$ cat src/rtl/rv32e_wb_queue_pkg.sv
// Shared constants for the RV32E writeback queue: source-select encodings
// and the architectural register count.
package rv32e_wb_queue_pkg;

  localparam int NREG_RV32E = 16;

  typedef enum logic [1:0] {
    WB_SEL_ALU = 2'd0,
    WB_SEL_LSU = 2'd1,
    WB_SEL_CSR = 2'd2,
    WB_SEL_MDU = 2'd3
  } wb_sel_e;

endpackage

$ cat src/rtl/rv32e_wb_queue_if.sv
// Bus between the LSU stage / commit side and the writeback queue.
interface rv32e_wb_queue_if #(
    parameter int XLEN   = 32,
    parameter int ADDR_W = 5,
    parameter int CNT_W  = 64
);
  import rv32e_wb_queue_pkg::*;

  logic              in_valid;
  logic              in_ready;
  logic              in_wen;
  logic [ADDR_W-1:0] in_rd;
  logic [1:0]        in_sel;
  logic [XLEN-1:0]   in_alu;
  logic [XLEN-1:0]   in_lsu;
  logic [XLEN-1:0]   in_csr;
  logic [XLEN-1:0]   in_mdu;
  logic              flush;
  logic              out_ready;
  logic              rf_we;
  logic [ADDR_W-1:0] rf_waddr;
  logic [XLEN-1:0]   rf_wdata;
  logic              fwd_valid;
  logic [ADDR_W-1:0] fwd_addr;
  logic [XLEN-1:0]   fwd_data;
  logic              retire_pulse;
  logic [CNT_W-1:0]  instret;
  logic              err_illegal_rd;

  modport master (
    output in_valid, in_wen, in_rd, in_sel, in_alu, in_lsu, in_csr, in_mdu,
           flush, out_ready,
    input  in_ready, rf_we, rf_waddr, rf_wdata, fwd_valid, fwd_addr, fwd_data,
           retire_pulse, instret, err_illegal_rd
  );

  modport slave (
    input  in_valid, in_wen, in_rd, in_sel, in_alu, in_lsu, in_csr, in_mdu,
           flush, out_ready,
    output in_ready, rf_we, rf_waddr, rf_wdata, fwd_valid, fwd_addr, fwd_data,
           retire_pulse, instret, err_illegal_rd
  );

endinterface

$ cat src/rtl/rv32e_wb_queue_fifo.sv
// Synchronous FIFO with flush; storage is cleared on reset so the head
// reads as zero out of reset.
module rv32e_sync_fifo #(
    parameter int W     = 38,
    parameter int DEPTH = 2,
    localparam int PTR_W = $clog2(DEPTH)
) (
  input  logic           clk,
  input  logic           rst_n,
  input  logic           push,
  input  logic           pop,
  input  logic           flush,
  input  logic [W-1:0]   din,
  output logic [W-1:0]   dout,
  output logic [PTR_W:0] count,
  output logic           empty,
  output logic           full
);

  logic [W-1:0]     mem [DEPTH];
  logic [PTR_W-1:0] wr_ptr, rd_ptr;

  assign dout  = mem[rd_ptr];
  assign empty = (count == '0);
  assign full  = (count == (PTR_W+1)'(DEPTH));

  always_ff @(posedge clk) begin
    if (!rst_n) begin
      wr_ptr <= '0;
      rd_ptr <= '0;
      count  <= '0;
      for (int i = 0; i < DEPTH; i++) mem[i] <= '0;
    end else if (flush) begin
      wr_ptr <= '0;
      rd_ptr <= '0;
      count  <= '0;
    end else begin
      // Power-of-two depth lets the pointers wrap by plain overflow.
      if (push) begin
        mem[wr_ptr] <= din;
        wr_ptr      <= wr_ptr + 1'b1;
      end
      if (pop) rd_ptr <= rd_ptr + 1'b1;
      case ({push, pop})
        2'b10:   count <= count + 1'b1;
        2'b01:   count <= count - 1'b1;
        default: count <= count;
      endcase
    end
  end

endmodule

$ cat src/rtl/rv32e_wb_queue.sv
// Writeback queue: resolves the result source at push time, buffers
// instructions, and drives register-file write, forwarding and retire count.
module rv32e_wb_queue
  import rv32e_wb_queue_pkg::*;
#(
    parameter int XLEN   = 32,
    parameter int ADDR_W = 5,
    parameter int NREG   = NREG_RV32E,
    parameter int DEPTH  = 2,
    parameter int CNT_W  = 64
) (
  input logic                clk,
  input logic                rst_n,
  rv32e_wb_queue_if.slave    bus
);

  localparam int PTR_W = $clog2(DEPTH);
  localparam int EW    = 1 + ADDR_W + XLEN;

  logic [XLEN-1:0]   mux_data;
  logic [EW-1:0]     head;
  logic [PTR_W:0]    count;
  logic              empty, full, push, pop;
  logic              head_wen;
  logic [ADDR_W-1:0] head_rd;
  logic [XLEN-1:0]   head_data;
  logic              rd_legal, rd_nz;
  logic [CNT_W-1:0]  instret;

  always_comb begin
    mux_data = bus.in_alu;
    case (wb_sel_e'(bus.in_sel))
      WB_SEL_ALU: mux_data = bus.in_alu;
      WB_SEL_LSU: mux_data = bus.in_lsu;
      WB_SEL_CSR: mux_data = bus.in_csr;
      WB_SEL_MDU: mux_data = bus.in_mdu;
      default:    mux_data = bus.in_alu;
    endcase
  end

  // Ready depends only on registered occupancy: a full queue refuses a
  // push even when it pops in the same cycle.
  assign bus.in_ready = !full;
  assign push = bus.in_valid & !full & !bus.flush;
  assign pop  = !empty & bus.out_ready & !bus.flush;

  rv32e_sync_fifo #(.W(EW), .DEPTH(DEPTH)) u_fifo (
    .clk   (clk),
    .rst_n (rst_n),
    .push  (push),
    .pop   (pop),
    .flush (bus.flush),
    .din   ({bus.in_wen, bus.in_rd, mux_data}),
    .dout  (head),
    .count (count),
    .empty (empty),
    .full  (full)
  );

  assign {head_wen, head_rd, head_data} = head;
  assign rd_legal = ({1'b0, head_rd} < (ADDR_W+1)'(NREG));
  assign rd_nz    = (head_rd != '0);

  assign bus.rf_we          = pop & head_wen & rd_nz & rd_legal;
  assign bus.rf_waddr       = head_rd;
  assign bus.rf_wdata       = head_data;
  assign bus.retire_pulse   = pop;
  assign bus.err_illegal_rd = pop & head_wen & !rd_legal;

  assign bus.fwd_valid = !empty & head_wen & rd_nz & rd_legal & !bus.flush;
  assign bus.fwd_addr  = head_rd;
  assign bus.fwd_data  = head_data;

  always_ff @(posedge clk) begin
    if (!rst_n)   instret <= '0;
    else if (pop) instret <= instret + 1'b1;
  end
  assign bus.instret = instret;

endmodule
$ cat src/flat_wrapper.sv
// flat-port wrapper written by rule: the top's interface ports become plain ports
module rv32e_wb_queue_flat import rv32e_wb_queue_pkg::*;
#(
    parameter int XLEN   = 32,
    parameter int ADDR_W = 5,
    parameter int NREG   = NREG_RV32E,
    parameter int DEPTH  = 2,
    parameter int CNT_W  = 64
)
  (clk, rst_n, bus_in_valid, bus_in_wen, bus_in_rd, bus_in_sel, bus_in_alu, bus_in_lsu, bus_in_csr, bus_in_mdu, bus_flush, bus_out_ready, bus_in_ready, bus_rf_we, bus_rf_waddr, bus_rf_wdata, bus_fwd_valid, bus_fwd_addr, bus_fwd_data, bus_retire_pulse, bus_instret, bus_err_illegal_rd);
  rv32e_wb_queue_if #(.XLEN(XLEN), .ADDR_W(ADDR_W), .CNT_W(CNT_W)) bus_i ();
  input logic clk;
  input logic rst_n;
  input wire logic [$bits(bus_i.in_valid)-1:0] bus_in_valid;
  input wire logic [$bits(bus_i.in_wen)-1:0] bus_in_wen;
  input wire logic [$bits(bus_i.in_rd)-1:0] bus_in_rd;
  input wire logic [$bits(bus_i.in_sel)-1:0] bus_in_sel;
  input wire logic [$bits(bus_i.in_alu)-1:0] bus_in_alu;
  input wire logic [$bits(bus_i.in_lsu)-1:0] bus_in_lsu;
  input wire logic [$bits(bus_i.in_csr)-1:0] bus_in_csr;
  input wire logic [$bits(bus_i.in_mdu)-1:0] bus_in_mdu;
  input wire logic [$bits(bus_i.flush)-1:0] bus_flush;
  input wire logic [$bits(bus_i.out_ready)-1:0] bus_out_ready;
  output wire logic [$bits(bus_i.in_ready)-1:0] bus_in_ready;
  output wire logic [$bits(bus_i.rf_we)-1:0] bus_rf_we;
  output wire logic [$bits(bus_i.rf_waddr)-1:0] bus_rf_waddr;
  output wire logic [$bits(bus_i.rf_wdata)-1:0] bus_rf_wdata;
  output wire logic [$bits(bus_i.fwd_valid)-1:0] bus_fwd_valid;
  output wire logic [$bits(bus_i.fwd_addr)-1:0] bus_fwd_addr;
  output wire logic [$bits(bus_i.fwd_data)-1:0] bus_fwd_data;
  output wire logic [$bits(bus_i.retire_pulse)-1:0] bus_retire_pulse;
  output wire logic [$bits(bus_i.instret)-1:0] bus_instret;
  output wire logic [$bits(bus_i.err_illegal_rd)-1:0] bus_err_illegal_rd;
  assign bus_i.in_valid = bus_in_valid;
  assign bus_i.in_wen = bus_in_wen;
  assign bus_i.in_rd = bus_in_rd;
  assign bus_i.in_sel = bus_in_sel;
  assign bus_i.in_alu = bus_in_alu;
  assign bus_i.in_lsu = bus_in_lsu;
  assign bus_i.in_csr = bus_in_csr;
  assign bus_i.in_mdu = bus_in_mdu;
  assign bus_i.flush = bus_flush;
  assign bus_i.out_ready = bus_out_ready;
  assign bus_in_ready = bus_i.in_ready;
  assign bus_rf_we = bus_i.rf_we;
  assign bus_rf_waddr = bus_i.rf_waddr;
  assign bus_rf_wdata = bus_i.rf_wdata;
  assign bus_fwd_valid = bus_i.fwd_valid;
  assign bus_fwd_addr = bus_i.fwd_addr;
  assign bus_fwd_data = bus_i.fwd_data;
  assign bus_retire_pulse = bus_i.retire_pulse;
  assign bus_instret = bus_i.instret;
  assign bus_err_illegal_rd = bus_i.err_illegal_rd;
  rv32e_wb_queue #(.XLEN(XLEN), .ADDR_W(ADDR_W), .NREG(NREG), .DEPTH(DEPTH), .CNT_W(CNT_W)) u_core (.clk(clk), .rst_n(rst_n), .bus(bus_i));
endmodule
$ cat config.mk
export PLATFORM = asap7
export DESIGN_NAME = rv32e_wb_queue_flat
export DESIGN_NICKNAME = d
export VERILOG_FILES = /design/src/rtl/rv32e_wb_queue_pkg.sv /design/src/rtl/rv32e_wb_queue_if.sv /design/src/rtl/rv32e_wb_queue_fifo.sv /design/src/rtl/rv32e_wb_queue.sv /design/src/flat_wrapper.sv
export SDC_FILE = /design/constraint.sdc
export NUM_CORES = 1
export LEC_CHECK = 0
export ABC_CLOCK_PERIOD_IN_PS = 1023
export BUFFER_PORTS_ARGS = -buffer_cell BUFx2_ASAP7_75t_R
export CELL_PAD_IN_SITES_DETAIL_PLACEMENT = 1
export CELL_PAD_IN_SITES_GLOBAL_PLACEMENT = 1
export CORE_MARGIN = 0.5
export CORE_UTILIZATION = 44
export CORNER = WC
export CTS_CLUSTER_DIAMETER = 30
export DETAILED_ROUTE_END_ITERATION = 7
export GPL_TIMING_DRIVEN = 0
export PLACE_DENSITY_LB_ADDON = 0.1
export SYNTH_ARGS = -nofsm -noshare
export SYNTH_HDL_FRONTEND = slang
export SYNTH_SLANG_ARGS = --single-unit
export TNS_END_PERCENT = 20
$ cat constraint.sdc
# times in ps, capacitances in fF
create_clock -name clk -period 1023 [get_ports clk]
set_input_delay 153.45 -clock clk [delete_from_list [all_inputs] [get_ports clk]]
set_output_delay 153.45 -clock clk [all_outputs]
set_load 1 [all_outputs]
# After elaboration in Yosys (flattened, before gate mapping)
# Memory sizes are Yosys's and may differ from the RTL's. A register that Yosys moved wholly into a read port is not among the register bits.
# Cells that the tools add are included.
[classes]
reduce_logical = 10
n_lt_le_gt_ge = 1
muxes = 12
n_bitwise = 13
add_sub_neg = 5
eq_ne = 6
[ops]
columns = ["cell", "n"]
rows = [
  ["$pmux 32 s4", 1],
  ["$add 64x1->64 const B", 1],
  ["$mux 38", 1],
  ["$reduce_or 38->1", 1],
  ["$and 1x1->1", 12],
  ["$mux 1", 9],
  ["$eq 2x2->1 const B", 4],
  ["$lt 5x5->1 const B", 1],
  ["$reduce_bool 5->1", 1],
  ["$eq 2x1->1 const B", 2],
  ["$logic_not 1->1", 4],
  ["$logic_not 2->1", 2],
  ["$pmux 2 s2", 1],
  ["$add 1x1->1 const B", 2],
  ["$add 2x1->2 const B", 1],
  ["$reduce_bool 2->1", 1],
  ["$reduce_or 2->1", 1],
  ["$sub 2x1->2 const B", 1],
  ["$not 1->1", 1],
]
[totals]
register_bits = 68
ramBits = 76
mem_count = 1
output_inout_bits = 143
in_bits = 141
elab_cells = 52
[mem_list]
columns = ["name", "words", "word_bits", "read_ports", "rd_ports_with_merged_regs", "wr", "line", "text"]
rows = [
  ["u_core.u_fifo.mem", 2, 38, 1, 1, 2, "rv32e_wb_queue_fifo.sv:20", "logic [W-1:0] mem [DEPTH];"],
]

# Depth between registers and ports, before layout
[depth]
ltp_word = 10
mapped_depth = 8
depth_no_buf = 5

# Cells and area by module
# Synthesis repeated with hierarchy kept, for this count alone.
[hier_totals]
hier_cells = 1250
area_unflattened_um2 = 142.213
[modules_own_cells]
columns = ["mod", "instances", "area_each_um2", "cells_per_inst", "seq_area_each_um2"]
rows = [
  ["rv32e_wb_queue", 1, 81.021, 770, 18.662],
  ["rv32e_sync_fifo", 1, 61.192, 480, 23.620],
]

# Least setup slack after synthesis
# No wires, ideal clock.
[synth_path]
kind = "reg2reg"
from = "register u_core.instret[11], in the netlist u_core.bus.instret[11]"
to = "register u_core.instret[46], in the netlist u_core.bus.instret[46]"
period_less_slack_ps = 523.8
path_slack_ps = 499.2
stages_incl_launch_ff = 8
path_buffers = 2
t_required_ps = 993.1
setup_time_ps = 29.9
arrival_ps = 493.9
path_cell_list = "DFFHQNx1 > OR5x1 > BUFx6f > OR5x1 > BUFx3 > OR5x1 > OR3x1 > AOI21x1"
[synth_via]
elab_chain_len = 1
[synth_rtl]
columns = ["item", "line", "text"]
rows = [
  ["start, declared", "rv32e_wb_queue.sv:28", "logic [CNT_W-1:0] instret;"],
  ["start signal, assigned", "rv32e_wb_queue.sv:76", "else if (pop) instret <= instret + 1'b1;"],
  ["$add 64x1->64", "rv32e_wb_queue.sv:76", ""],
]
# Every way passes these cells.
# A chain may end at the register's enable or synchronous reset.

==> summary.txt <==
Power and ir drop
  • Internal power: 0.279 mW
  • Clk pwr share: 0.450
  • LEAKAGE: 2220 nW
  • Switching share of power: 0.223
  • P_sw: 0.0805 mW
  • Max VDD drop: 1.24 mV
  • Comb pwr share: 0.164
  • PwrDens: 2220 nW/um^2
  • Flop pwr share: 0.386

STA
  • Minimum clock period: 723 ps
  • Fin. Hold Viols: 0
  • Clock skew: 8.00 ps
  • # setup viols final: 0
  • Final Cycle Share: 0.707
  • RSZ-0062 raised after global routing: false
  • Slew Limit Fails: 0
  • Hold slack: 62.6 ps
  • Slew HR: 0.667
  • Final setup TNS: 0 ps
  • Final worst slack: 300 ps
  • Achievable frequency: 1380 MHz
  • Worst-Margin Slew: 106 ps

Worst setup path
  • Crit path DAT: 570 ps
  • CP cell instances: BUFx2 -> BUFx2 -> BUFx2 -> NAND2x1 -> OA21x2 -> BUFx2 -> BUFx2
  • Slowest-stage cell, CP: DFFHQNx1
  • Crit path buffers/inverters: 5
  • Worst path required time: 870 ps
  • CP Class: flop to primary output
  • Largest stage delay on the critical path: 106 ps
  • Critical Path Most Common Cell: BUFx2
  • Critical path endpoint category: primary output
  • Worst Setup Start Kind: flop
  • Largest fanout on the critical path: 10
  • Crit-path leading delay family: buffers and inverters
  • FF-to-FF Start: u_core.bus.instret[11]$_SDFFE_PN0P_

CTS
  • Clock root buffer master: BUFx4
  • H-Tree Depth: 4
  • CTS buffer count: 17
  • # Post-CTS Setup Buffers: 0
  • Post-CTS sizing: 0
  • Clock sinks: 145
  • Clk buf depth: 2
  • CTS tree: done
  • CTS Hold Bufs: 0
  • Clk slew on worst S/H paths: 24 ps
  • Worst skew pair latency: 126 ps

Yosys
  • Synth area leaders: DFFHQNx1, BUFx2, NAND2x1, OA211x2, INVx1
  • Ys flop type: DFFHQNx1
  • Most frequent cell after synthesis: INVx1
  • Main combinational cell family by area after synthesis: simple AND/OR/NAND/NOR gates
  • Leading cell types by count after synthesis: INVx1, BUFx2, DFFHQNx1
  • Ys async rst share: 0
  • Yosys reg bits: 145
  • Synth cell types: 24
  • Adder-cell area share of the yosys netlist: 0
  • Yosys warnings: 1
  • Syn Std Cell Area: 132 um^2
  • Cell taking the most area after synthesis: DFFHQNx1
  • Simple-gate portion of the synthesized area: 0.297
  • XOR/XNOR Fraction of Synth Area: 0.0366
  • Syn_nets: 1322
  • Mean Syn Cell Area: 0.112 um^2
  • Compound-cell area share of the yosys netlist: 0.204
  • Sequential share of the synthesized area: 0.321
  • Synth top area share: 0.321
  • Syn Inst Count: 1181

GRT
  • Gr ovfl total: 0
  • First-pass GRT wire length: 5360 um
  • Vias in the first global route: 11000
  • GRT Overall Usage: 0.123
  • Largest net degree at the start of global routing: 17

Die
  • Die W: 18.3 um
  • Die Y: 18.3 um
  • # rows: 63
  • Die ar.: 335 um^2
  • Starting Density: 0.450
  • Placeable core region: 293 um^2
  • Io pins: 284

Outcome
  • Status: finished, final reports clean

Worst hold path
  • HP Class: primary input to flop
  • Hold Crit Start: bus_in_rd[0]

Layout
  • Layout Nets: 1623
  • Area growth from synthesis to layout: 23.6%
  • N_diodes: 0
  • Share of cells above drive strength 1: 0.481
  • Design area: 163 um^2

Placement
  • Placed instance area: 156 um^2
  • Port bufs: 282
  • Post-place setup slack: 433 ps
  • GPL Wtd Cong: 0.568
  • DP HPWL: 2750 um

Route
  • Detailed Route Iter0 Violations: 145
  • Vias per cell: 6.92
  • # DRC: 0
  • DR pass1 iterations: 4
  • Via count: 11200
  • Antenna-violating nets left: 0
  • Total wire length: 3390 um
  • Average wire per standard cell: 2.09 um

Flow run
  • Max Cap Violations: 0
power by group through the flow:
stage,combinational [mW],clock (mW),sequential [mW]
6_report,0.0593,0.163,0.140
3_3_place_gp,0.0589,0,0.144
5_1_grt,0.0625,0.168,0.140
3_5_place_dp,0.0595,0,0.144
4_1_cts,0.0597,0.163,0.140
2_1_floorplan,0.0403,0,0.144
per-stage QoR:
step | power [mW] | std cells | utilization
after global routing | 0.370 | 1621 | 0.556
after detailed placement | 0.204 | 1589 | 0.533
after CTS | 0.363 | 1621 | 0.556
after floorplan | 0.184 | 1181 | -
after global placement | 0.203 | 1589 | 0.533
final | 0.361 | 1621 | 0.556
routing by layer:
layer  vias to the layer above  GRT usage  routed length, um
M1                        4494          -                  -
M2                        5956      0.256               1260
M3                         631      0.264               1710
M4                         143     0.0498                330
M5                           0     0.0293                100
M6                           0          0                  0
M7                           -          0                  0
final timing paths:
path | to | slack (ps) | depth (start not counted)
max | bus_rf_wdata[20] | 300 | 7
min | u_core.u_fifo.mem[1][32]$_SDFFCE_PN0P_ | 63 | 2
max reg2reg | u_core.bus.instret[46]$_SDFFE_PN0P_ | 456 | 7
min reg2reg | u_core.bus.instret[63]$_SDFFE_PN0P_ | 106 | 2
logic make-up (layout without fill, tap and decap cells):
logic type,count (synthesis),count (layout)
XOR/XNOR,30,30
buffers and inverters,325,639
AND/OR/NAND/NOR,425,425
AO/OA/AOI/OAI,256,256
flip-flops,145,145
layout make-up:
class                      instances  area (um^2)
sequential                       145         42.3
buffer                           149         10.9
clock buffer                      27         6.49
multi-input combinational        711         70.9
tap                              126         3.67
timing repair buffer             282         20.6
fill                            2381          130
clock inverter                     5        0.423
inverter                         176         7.70
cells in the final DEF, fill, tap and decap left out, types with 6 or more instances in the layout:
cell type and instances:
DFFHQNx1 145, NOR2x1 6, BUFx10 20, AND2x2 63, OAI21x1 29, NAND2x1 112, AND3x1 73, OR5x1 22
AO21x1 77, OR4x1 61, OA21x2 71, INVx1 176, OR2x2 18, OR3x1 61, BUFx2 429, NOR3x1 6
OA211x2 71, XNOR2x2 29
sequential cells by signal, indices dropped and copies added (netlist names), named ones only:
register              count
u_core.bus.instret       64
u_core.u_fifo.count       2
u_core.u_fifo.mem        76
u_core.u_fifo.rd_ptr      1
u_core.u_fifo.wr_ptr      1
(Power assumes the default switching activity.)
